===== src/rtl/aux_perf_monitor.sv =====
// Run-control block (RUN / HALTED / single-STEP) gating a bank of event counters
// with sticky overflow flags, shadow snapshots and a channel read-out mux.
module aux_perf_monitor #(
    parameter int unsigned ChanCnt = 4,
    parameter int unsigned CntBit  = 32,
    parameter bit          SatMode = 1'b0
) (
    input  logic               clk,
    input  logic               rst,
    input  logic               halt,
    input  logic               resume,
    input  logic               step_mode,
    input  logic [ChanCnt-1:0] events,
    input  logic               clr,
    input  logic               snap,
    input  logic [3:0]         sel,
    output logic               en,
    output logic [CntBit-1:0]  cnt_out,
    output logic [CntBit-1:0]  snap_out,
    output logic [ChanCnt-1:0] ovf
);

    localparam logic [CntBit-1:0] CntOne = CntBit'(1);

    // ST_RESET is the state held during reset; it always advances to ST_RUN.
    typedef enum logic [1:0] {
        ST_RESET,
        ST_RUN,
        ST_HALTED,
        ST_STEP
    } run_state_e;

    run_state_e         state;
    run_state_e         state_nxt;
    logic               en_nxt;
    logic               resume_q;
    logic               resume_edge;

    logic [CntBit-1:0]  cnt_q    [ChanCnt];
    logic [CntBit-1:0]  shadow_q [ChanCnt];
    logic [ChanCnt-1:0] ovf_q;

    // History resets to 1 so a resume held high through reset is not an edge.
    assign resume_edge = resume & ~resume_q;

    always_ff @(posedge clk) begin
        if (rst) begin
            state    <= ST_RESET;
            en       <= 1'b0;
            resume_q <= 1'b1;
        end else begin
            state    <= state_nxt;
            en       <= en_nxt;
            resume_q <= resume;
        end
    end

    always_comb begin
        state_nxt = state;
        unique case (state)
            ST_RESET:  state_nxt = ST_RUN;
            ST_RUN:    if (halt) state_nxt = ST_HALTED;
            ST_HALTED: begin
                if (resume_edge) begin
                    state_nxt = step_mode ? ST_STEP : ST_RUN;
                end
            end
            ST_STEP:   state_nxt = ST_HALTED;
            default:   state_nxt = ST_RESET;
        endcase
    end

    always_comb begin
        en_nxt = (state_nxt == ST_RUN) || (state_nxt == ST_STEP);
    end

    // Shadows take the pre-update value, so snap with clr captures pre-clear counts.
    always_ff @(posedge clk) begin
        if (rst) begin
            ovf_q <= '0;
            for (int unsigned i = 0; i < ChanCnt; i++) begin
                cnt_q[i]    <= '0;
                shadow_q[i] <= '0;
            end
        end else begin
            for (int unsigned i = 0; i < ChanCnt; i++) begin
                if (snap) begin
                    shadow_q[i] <= cnt_q[i];
                end
                if (clr) begin
                    cnt_q[i] <= '0;
                    ovf_q[i] <= 1'b0;
                end else if (en && events[i]) begin
                    if (cnt_q[i] == '1) begin
                        ovf_q[i] <= 1'b1;
                        if (!SatMode) begin
                            cnt_q[i] <= '0;
                        end
                    end else begin
                        cnt_q[i] <= cnt_q[i] + CntOne;
                    end
                end
            end
        end
    end

    always_comb begin
        cnt_out  = '0;
        snap_out = '0;
        for (int unsigned i = 0; i < ChanCnt; i++) begin
            if (32'(sel) == i) begin
                cnt_out  = cnt_q[i];
                snap_out = shadow_q[i];
            end
        end
    end

    assign ovf = ovf_q;

endmodule


===== config.mk =====
export PLATFORM = asap7
export DESIGN_NAME = aux_perf_monitor
export DESIGN_NICKNAME = d
export VERILOG_FILES = /design/src/rtl/aux_perf_monitor.sv
export SDC_FILE = /design/constraint.sdc
export NUM_CORES = 1
export LEC_CHECK = 0
export ABC_AREA = 1
export BUFFER_PORTS_ARGS = -buffer_cell BUFx4_ASAP7_75t_R
export CORE_ASPECT_RATIO = 0.75
export CORE_MARGIN = 1
export CORE_UTILIZATION = 38
export CORNER = TC
export CTS_CLUSTER_DIAMETER = 20
export DETAILED_ROUTE_END_ITERATION = 7
export PLACE_DENSITY = 0.65
export SETUP_SLACK_MARGIN = 30.0
export SLEW_MARGIN = 20
export SYNTH_ARGS = -nofsm -noshare
export SYNTH_HDL_FRONTEND = slang
export SYNTH_SLANG_ARGS = --single-unit

===== constraint.sdc =====
# times in ps, capacitances in fF
create_clock -name clk -period 366 [get_ports clk]
set_clock_uncertainty 5 [all_clocks]
set_input_delay 54.9 -clock clk [delete_from_list [all_inputs] [get_ports clk]]
set_output_delay 54.9 -clock clk [all_outputs]
set_load 2 [all_outputs]

# Word-level counts from Yosys, hierarchy flattened
# Memories as Yosys holds them, arrays and structs flattened.
# Index checks and enable logic that the tools add are counted.
[op_classes] add_sub_neg=4 eq_ne=12 mux=76 n_bitwise=18 reduce_logical=12
[ops] cell="2-to-1 mux 32 bit" count=24
[ops] cell="adder 32 x 1 -> 32 bit, second input constant" count=4
[ops] cell="== test 32 bit, second input constant" count=4
[ops] cell="2-to-1 mux 1 bit" count=48
[ops] cell="bitwise OR 1 bit" count=16
[ops] cell="== test 4 x 2 -> 1 bit, second input constant" count=2
[ops] cell="case mux 2 bit (4 select lines)" count=1
[ops] cell="AND reduction 2 bit" count=4
[ops] cell="== test 2 bit, second input constant" count=3
[ops] cell="2-to-1 mux 2 bit" count=3
[ops] cell="== test 2 x 1 -> 1 bit, second input constant" count=2
[ops] cell="== test 4 x 1 -> 1 bit, second input constant" count=1
[ops] cell="logical AND 1 bit" count=4
[ops] cell="logical NOT 4 bit" count=1
[ops] cell="logical NOT 2 bit" count=1
[ops] cell="OR reduction 2 bit" count=1
[ops] cell="bitwise AND 1 bit" count=1
[ops] cell="logical OR 1 bit" count=1
[ops] cell="inverter 1 bit" count=1
[word_totals] register_bits=8 ram_bits=256 out_inout_bits=69 word_cells=131 n_memories=2
[mem_list] memory="cnt_q" words=4 word_bits=32 rd=4 rd_clocked_by_memory_dff=0 wr=4 line="39" text="logic [CntBit-1:0] cnt_q [ChanCnt];"
[mem_list] memory="shadow_q" words=4 word_bits=32 rd=4 rd_clocked_by_memory_dff=0 wr=4 line="40" text="logic [CntBit-1:0] shadow_q [ChanCnt];"

# Longest topological paths before layout
# Gate-level depths: netlist of run 1.
[logic_depth] ltp_word=8 ltp_mapped=10 depth_no_buf=10

# Least setup slack after synthesis of run 1
# OpenSTA, ideal clock, no wires.
[synth_timing] path_type="register -> register" from="memory cnt_q[0][0]" to="memory cnt_q[0][0]" setup_time_ps=21.4 t_arrival_ps=295.7 path_slack_ps=43.9 path_stages_with_launch=10 path_buffers=1 period_less_slack_ps=322.1 path_cell_list="DFFHQNx1 -> NOR2x2 -> NAND3x2 -> NOR2x2 -> NAND3x2 -> INVx4 -> NAND2x2 -> NAND2x2 -> BUFx12f -> AOI21x1"
[synth_rtl] element="start: declaration" line="39"

# Worst setup path in the final report of run 1
[layout_timing] from="input port sel[3]" to="output port cnt_out[27]"
[layout_between] elab_chain_len=5
[layout_lines] element="start: declaration" line="16" text="input logic [3:0] sel,"
[layout_lines] element="logical NOT 4 bit" line="111" text="if (32'(sel) == i) begin"
[layout_lines] element="2-to-1 mux 32 bit (3 in a row)" line="111"
[layout_lines] element="2-to-1 mux 32 bit *" line="111"
[layout_lines] element="end: declaration" line="18" text="output logic [CntBit-1:0] cnt_out,"
# Every way passes the cells marked *; elsewhere a longest branch is shown, timed or not.

==> impl_metrics.csv, run 1 <==
group,metric,value,unit
setup_path,crit_fanout,49,
sta,hold_violations,0,
cells_and_area,final_cell_mix,"INVx1, DFFHQNx1, NOR2x1, NAND2x1, AO22x1",
cells_and_area,drive_gt1_share,27.1,%
clocking,cts_buffers,15,
sta,relSlewSlack,31.6,%
power_and_ir_drop,comb_power_share,7.0,%
setup_path,cp-end-kind,"primary output",
sta,rsz0062_at_grt,"yes",
setup_path,crit_arrival,292,ps
clocking,clock_sinks,263,
power_and_ir_drop,peakVddDrop,4.57,mV
route,wire_per_inst,2.58,µm
sta,tightest_slew,219,ps
power_and_ir_drop,p_int,0.00126,W
route,vias_per_cell,7.49,
clocking,cts_tree,"built",
sta,finalSetupViolCount,0,
power_and_ir_drop,power,0.00164,W
power_and_ir_drop,netSwitchingFraction,23.3,%
clocking,cts_root_buf,"BUFx8",
synthesis,synthesis.area,211,µm²
synthesis,syn_area_per_cell,0.123,µm²
clocking,insertion_delay,85,ps
route,dr_total_vias,15400,
synthesis,synth_top_cell_by_area,"DFFHQNx1",
clocking,cts_htree_levels,1,
global_routing,grt_pass1_wl,7730,µm
power_and_ir_drop,leakagePower,238,nW
die,die_h,22.4,µm
synthesis,syn_inst,1713,
clocking,clockBufferDepth,3,
place,hpwl,3930,µm
sta,drv_slew,0,
die,rows,75,
sta,finalCriticalPeriod,352,ps
cells_and_area,diodes,0,
synthesis,yosysSeqAreaShare,36.3,%
clocking,clk_pin_slew,16,ps
place,place_ws,16.3,ps
synthesis,ys_warn_count,1,
die,pin_count,84,
place,place.port_buffers,83,
setup_path,startpoint_type,"input pin",
min_path,hp-class,"in2reg",
route,drcViolationCount,0,
die,dieArea,654,µm²
power_and_ir_drop,p_per_area,6870,nW/µm²
die,core_area,550,µm²
cells_and_area,nets,1882,
sta,fin_tns_setup,0,ps
synthesis,synth_cell_types,36,
cells_and_area,area_growth,13.2,%
power_and_ir_drop,power_frac_seq,53.7,%
cells_and_area,fill_cells,2700,
synthesis,synthesis.nets,1728,
job,drv_cap,0,
sta,timing.fmax,2840,MHz
setup_path,worst-endpoint-required,306,ps
synthesis,ys_ff_latch,263,
route,dr.pass1.iters,6,
setup_path,path_class,"in2out",
power_and_ir_drop,p_sw,0.000383,W
route,drt-total-wl,5320,µm
power_and_ir_drop,pwr-share-clk,39.4,%
die,initial_core_util,38.4,%
cells_and_area,fin_cells,2063,
die,die_x,29.2,µm
run_status,status,"finished, final reports clean",
synthesis,synth_top_area_share,36.3,%
setup_path,reg2reg_slack,39,ps
sta,timing.final.crit_share,96.2,%
global_routing,grt-ovfl-total,0,
synthesis,synthTopCellsByArea,"DFFHQNx1, AO22x1, NOR2x1, INVx1, NAND2x1",
global_routing,grt_util_all_layers,9.29,%
global_routing,grt_start_max_net_pins,109,
global_routing,first_global_vias,13200,
cells_and_area,final_common_cell,"INVx1",
place,place_inst,1958,
route,ant_nets,0,
route,drt-initial-drc-count,340,
place,gp_congestion,0.589,
sta,hold-worst-slack,5.89,ps
sta,setup_ws,14.0,ps
-- metrics by stage --
step                      utilization [%]  area (µm²)
after floorplan                         -         211
after global placement               40.7         224
after detailed placement             40.7         224
after CTS                            42.4         233
after global routing                 43.4         239
final                                43.4         239
-- logic make-up after synthesis --
| logic type | count (synthesis) | synth area share, % |
|---|---|---|
| flip-flops | 263 | 36.3 |
| AO/OA/AOI/OAI | 331 | 19.0 |
| buffers and inverters | 389 | 9.57 |
| XOR/XNOR | 65 | 4.94 |
| AND/OR/NAND/NOR | 665 | 30.2 |
-- state kept, by name (all words and copies together), names as in the netlist --
signal	count
cnt_q	128
resume_q	1
ovf	4
state	2
shadow_q	128
-- worst paths after layout --
kind / depth (start not counted) / to / start
setup / recovery: 8 / cnt_out[27] / sel[3]
hold / removal: 3 / state[1] / rst
setup reg to reg: 9 / cnt_q[2][13] / cnt_q[2][0]
hold reg to reg: 1 / cnt_q[3][31] / cnt_q[3][31]
-- synth_stat cells --
| master | number |
|---|---|
| AO22x1 | 130 |
| XNOR2x2 | 1 |
| OAI22x1 | 3 |
| AOI21x1 | 26 |
| INVx1 | 304 |
| AND3x1 | 70 |
| BUFx4f | 2 |
| OR4x1 | 3 |
| NOR2x2 | 9 |
| BUFx3 | 3 |
| NAND2x2 | 7 |
| AO21x1 | 36 |
| AOI221x1 | 1 |
| AO221x1 | 17 |
| NOR2x1 | 189 |
| OR3x1 | 57 |
| BUFx2 | 66 |
| OA211x2 | 1 |
| BUFx6f | 3 |
| OA21x2 | 9 |
| AOI211x1 | 1 |
| OR2x2 | 3 |
| NAND3x2 | 2 |
| INVx3 | 1 |
| OAI21x1 | 60 |
| NAND2x1 | 142 |
| BUFx12f | 2 |
| AO32x1 | 47 |
| INVx2 | 5 |
| NOR3x1 | 15 |
| AND2x2 | 123 |
| INVx4 | 3 |
| AND4x1 | 5 |
| NAND3x1 | 40 |
| XOR2x2 | 64 |
| DFFHQNx1 | 263 |
-- per-layer routing --
| metal | vias to the layer above | global-route usage, % | part of all wire [%] | wire, µm |
|---|---|---|---|---|
| M4 | 61 | 3.06 | 13 | 712 |
| M5 | 0 | 0.926 | 1.3 | 71 |
| M3 | 996 | 16.5 | 43 | 2290 |
| M2 | 8529 | 25.0 | 42 | 2250 |
| M6 | 0 | 0 | 0 | 0 |
| M1 | 5858 | - | - | - |
| M7 | - | 0 | 0 | 0 |
-- cell type report --
class                      instances  area (µm²)  area share (%)
tap                              188        5.48            2.30
sequential                       263        76.7            32.1
multi-input combinational       1061         115            48.0
inverter                         313        14.4            6.04
clock buffer                      25        6.12            2.56
timing repair buffer             213        21.4            8.97
-- repair_timing --
| item | 4_1_cts | 5_1_grt |
|---|---|---|
| hold endpoints to repair | 2 | 0 |
| setup endpoints to repair | 22 | 76 |
| gates cloned | 0 | 3 |
| setup buffers | 28 | 47 |
| resized for setup | 20 | 46 |
| pin swaps | 3 | 18 |
| hold buffers | 2 | 0 |
-- power groups by stage --
stage                     clock network (W)  registers (W)   logic, W
after global routing               0.000672       0.000879   0.000119
after floorplan                           0       0.000911  0.0000798
after global placement                    0       0.000910   0.000106
after detailed placement                  0       0.000910   0.000106
final                              0.000646       0.000880   0.000114
after CTS                          0.000647       0.000882   0.000107
-- worst max-delay path, cell delays in order --
cell and delay (ps):
BUFx4 21, NOR2x2 15, BUFx6f 22, BUFx12f 19, AND3x1 34, AO21x1 22, AO221x1 33, BUFx4 29
Note: power is estimated with default switching activity, not from simulation.
==> run 2: changes to the inputs <==
--- a/config.mk
+++ b/config.mk
@@ -5,10 +5,9 @@
 export SDC_FILE = /design/constraint.sdc
 export NUM_CORES = 1
 export LEC_CHECK = 0
-export ABC_AREA = 1
 export BUFFER_PORTS_ARGS = -buffer_cell BUFx4_ASAP7_75t_R
 export CORE_ASPECT_RATIO = 0.75
-export CORE_MARGIN = 1
+export CORE_MARGIN = 1.2
 export CORE_UTILIZATION = 38
 export CORNER = TC
 export CTS_CLUSTER_DIAMETER = 20
==> run 2 against run 1 <==
Critical path depth is 1 higher. Largest cell class unchanged. Critical endpoint is now cnt_q[3][12]. Core utilization is 1.5 points higher. Flip-flop and latch count stayed put.
==> impl_metrics.csv, run 2 <==
group,metric,value,unit
power_and_ir_drop,leakagePower,221,nW
synthesis,syn_inst,1469,
place,dpl_cell_area,207,µm²
sta,drv_slew,0,
setup_path,crit_fanout,5,
setup_path,timing.rr.end,"cnt_q[3][12]",
route,wl_m2,1940,µm
route,wl_m3,2090,µm
power_and_ir_drop,p_sw,0.000392,W
power_and_ir_drop,p_per_area,7520,nW/µm²
global_routing,grt-ovfl-total,0,
synthesis,synth_cell_types,28,
sta,finalCriticalPeriod,337,ps
clocking,insertion_delay,87,ps
place,gp_congestion,0.573,
global_routing,grt_start_max_net_pins,65,
global_routing,grt_pass1_wl,6930,µm
setup_path,crit_arrival,408,ps
job,drv_cap,0,
synthesis,yosysSeqAreaShare,40.7,%
setup_path,path_class,"reg2reg",
synthesis,ys_warn_count,1,
synthesis,synth_top_area_share,40.7,%
power_and_ir_drop,power_frac_seq,54.0,%
route,vias_per_cell,8.00,
sta,fin_tns_setup,0,ps
setup_path,path_buf_inv,3,
cells_and_area,fill_cells,2317,
power_and_ir_drop,peakVddDrop,3.45,mV
clocking,cts_tree,"built",
sta,rsz0062_at_grt,"yes",
synthesis,synthesis.area,188,µm²
synthesis,syn_area_per_cell,0.128,µm²
setup_path,rr_startpoint,"cnt_q[3][2]",
min_path,min_to,"state[1]",
power_and_ir_drop,netSwitchingFraction,23.9,%
cells_and_area,drive_gt1_share,33.9,%
synthesis,synthTopCellsByArea,"DFFHQNx1, OA211x2, NAND2x1, INVx1, AO221x1",
place,place.port_buffers,83,
die,die_x,28.1,µm
route,dr.pass1.iters,5,
sta,setup_ws,28.9,ps
die,core_area,485,µm²
synthesis,synthTopCellsByCount,"DFFHQNx1, INVx1, NAND2x1",
synthesis,ys_async_sr_fraction,0,%
cells_and_area,area_growth,15.6,%
cells_and_area,regArea,76.7,µm²
route,drt-total-wl,4800,µm
place,place_ws,12.0,ps
sta,tightest_slew,113,ps
cells_and_area,stdcell_area,218,µm²
synthesis,synth.most_common_cell,"DFFHQNx1",
sta,timing.final.crit_share,92.1,%
die,pin_count,84,
setup_path,worst_path_largest_cell_delay,55,ps
route,wl_m4,688,µm
sta,relSlewSlack,64.6,%
setup_path,slowest_stage,"DFFHQNx1",
cells_and_area,nets,1650,
power_and_ir_drop,p_int,0.00125,W
route,dr_total_vias,14500,
clocking,cts_root_buf,"BUFx8",
power_and_ir_drop,pwr-share-clk,37.4,%
route,wire_per_inst,2.64,µm
sta,hold_violations,0,
synthesis,synth_top_cell_by_area,"DFFHQNx1",
setup_path,critical-path-top-delay-family,"simple AND/OR/NAND/NOR gates",
sta,hold-worst-slack,9.82,ps
cells_and_area,multiInputGateArea,93.2,µm²
die,initial_core_util,38.9,%
min_path,hold_path_depth,4,
place,hpwl,3390,µm
cells_and_area,diodes,0,
route,drcViolationCount,0,
setup_path,reg2reg_slack,29,ps
setup_path,startpoint_type,"register",
power_and_ir_drop,comb_power_share,8.6,%
synthesis,synthesis.nets,1484,
min_path,hp-class,"in2reg",
route,drt-initial-drc-count,424,
run_status,status,"finished, final reports clean",
setup_path,cp-end-kind,"register",
synthesis,ys.flop_type,"DFFHQNx1",
setup_path,worst-endpoint-required,437,ps
clocking,cts_htree_levels,1,
clocking,clockBufferDepth,3,
clocking,clk_pin_slew,18,ps
min_path,hold_start,"halt",
die,rows,70,
sta,timing.fmax,2970,MHz
sta,finalSetupViolCount,0,
synthesis,ys_ff_latch,263,
clocking,cts_buffers,15,
cells_and_area,final_cell_mix,"DFFHQNx1, INVx1, NAND2x1, BUFx3, OA211x2",
clocking,clock_sinks,263,
setup_path,reg2reg_depth,9,
die,die_h,21.7,µm
global_routing,grt_util_all_layers,8.84,%
global_routing,first_global_vias,12100,
die,dieArea,610,µm²
setup_path,crit_chain,"OR4x1 -> OR3x1 -> BUFx3 -> OR4x1 -> NOR3x1 -> NOR2x2 -> BUFx3 -> BUFx2 -> AND3x1",
cells_and_area,final_common_cell,"DFFHQNx1",
route,ant_nets,0,
==> run 2: changes by cell type after synthesis, moves of 53 or more <==
cell     previous run  this run
NOR2x1            189        16
OA211x2             1       145
AO22x1            130         0
AND2x2            123        21
INVx1             304       218
OAI22x1             3        64
OR4x1               3        63
BUFx2              66       119
==> run 2: worst max path at each step <==
stage,from,to,slack [ps],cells after the start
finish,cnt_q[3][2],cnt_q[3][12],29,9
CTS,cnt_q[1][15],cnt_q[1][12],27,7
global placement,cnt_q[1][14],cnt_q[1][12],14,7
floorplan,cnt_q[0][2],cnt_q[0][16],17,9
detailed placement,cnt_q[1][15],cnt_q[1][12],12,7
global route,cnt_q[3][2],cnt_q[3][12],23,9
==> run 2: final cells by class <==
cell class              instances  area share, %
clock inverters                 2          0.100
flip-flops and latches        263           35.2
clock buffers                  22           2.50
repair buffers                275           12.7
inverters                     218           4.38
well taps                     176           2.36
multi-input cells             862           42.7
==> run 2: cells by family (layout without fill, tap and decap cells) <==
family | Yosys count | in the layout | share of synthesized area [%]
buffers and inverters | 345 | 517 | 10.1
AO/OA/AOI/OAI | 367 | 367 | 24.4
AND/OR/NAND/NOR | 471 | 472 | 22.8
flip-flops | 263 | 263 | 40.7
XOR/XNOR | 23 | 23 | 1.96
==> run 2: worst register-to-register path, stage by stage (launching register included) <==
cell      delay, ps
DFFHQNx1         55
OR4x1            51
OR3x1            40
BUFx3            23
OR4x1            37
NOR3x1           25
NOR2x2           25
BUFx3            25
BUFx2            23
AND3x1           18
==> run 2: what timing repair did <==
action,CTS,global route
hold buffers,3,0
pin swaps,4,21
endpoints found under the hold margin,2,0
setup buffers,4,24
endpoints found under the setup margin,60,92
cloned,0,7
resized for setup,8,19
==> run 2: power groups by stage <==
stage / Combinational [W] / Sequential [W] / Clock (W)
final: 0.000141 / 0.000885 / 0.000613
after global routing: 0.000148 / 0.000884 / 0.000638
after CTS: 0.000134 / 0.000887 / 0.000616
after detailed placement: 0.000133 / 0.000914 / 0
after global placement: 0.000132 / 0.000914 / 0
after floorplan: 0.000106 / 0.000914 / 0
==> run 2: metal layers <==
layer | share of wire, % | up-vias | global-route usage (%)
M7 | 0 | - | 0
M4 | 14 | 101 | 3.05
M5 | 1.7 | 2 | 1.04
M1 | - | 5417 | -
M2 | 40 | 7995 | 23.4
M6 | 0 | 0 | 0
M3 | 43 | 1024 | 15.8
==> run 2: per-stage QoR <==
stage / utilization, % / power, W / std cells
6_report: 45.0 / 0.00164 / 1818
5_1_grt: 45.0 / 0.00167 / 1818
4_1_cts: 44.1 / 0.00164 / 1787
3_5_place_dp: 42.8 / 0.00105 / 1756
3_3_place_gp: 42.8 / 0.00105 / 1756
2_1_floorplan: - / 0.00102 / 1469
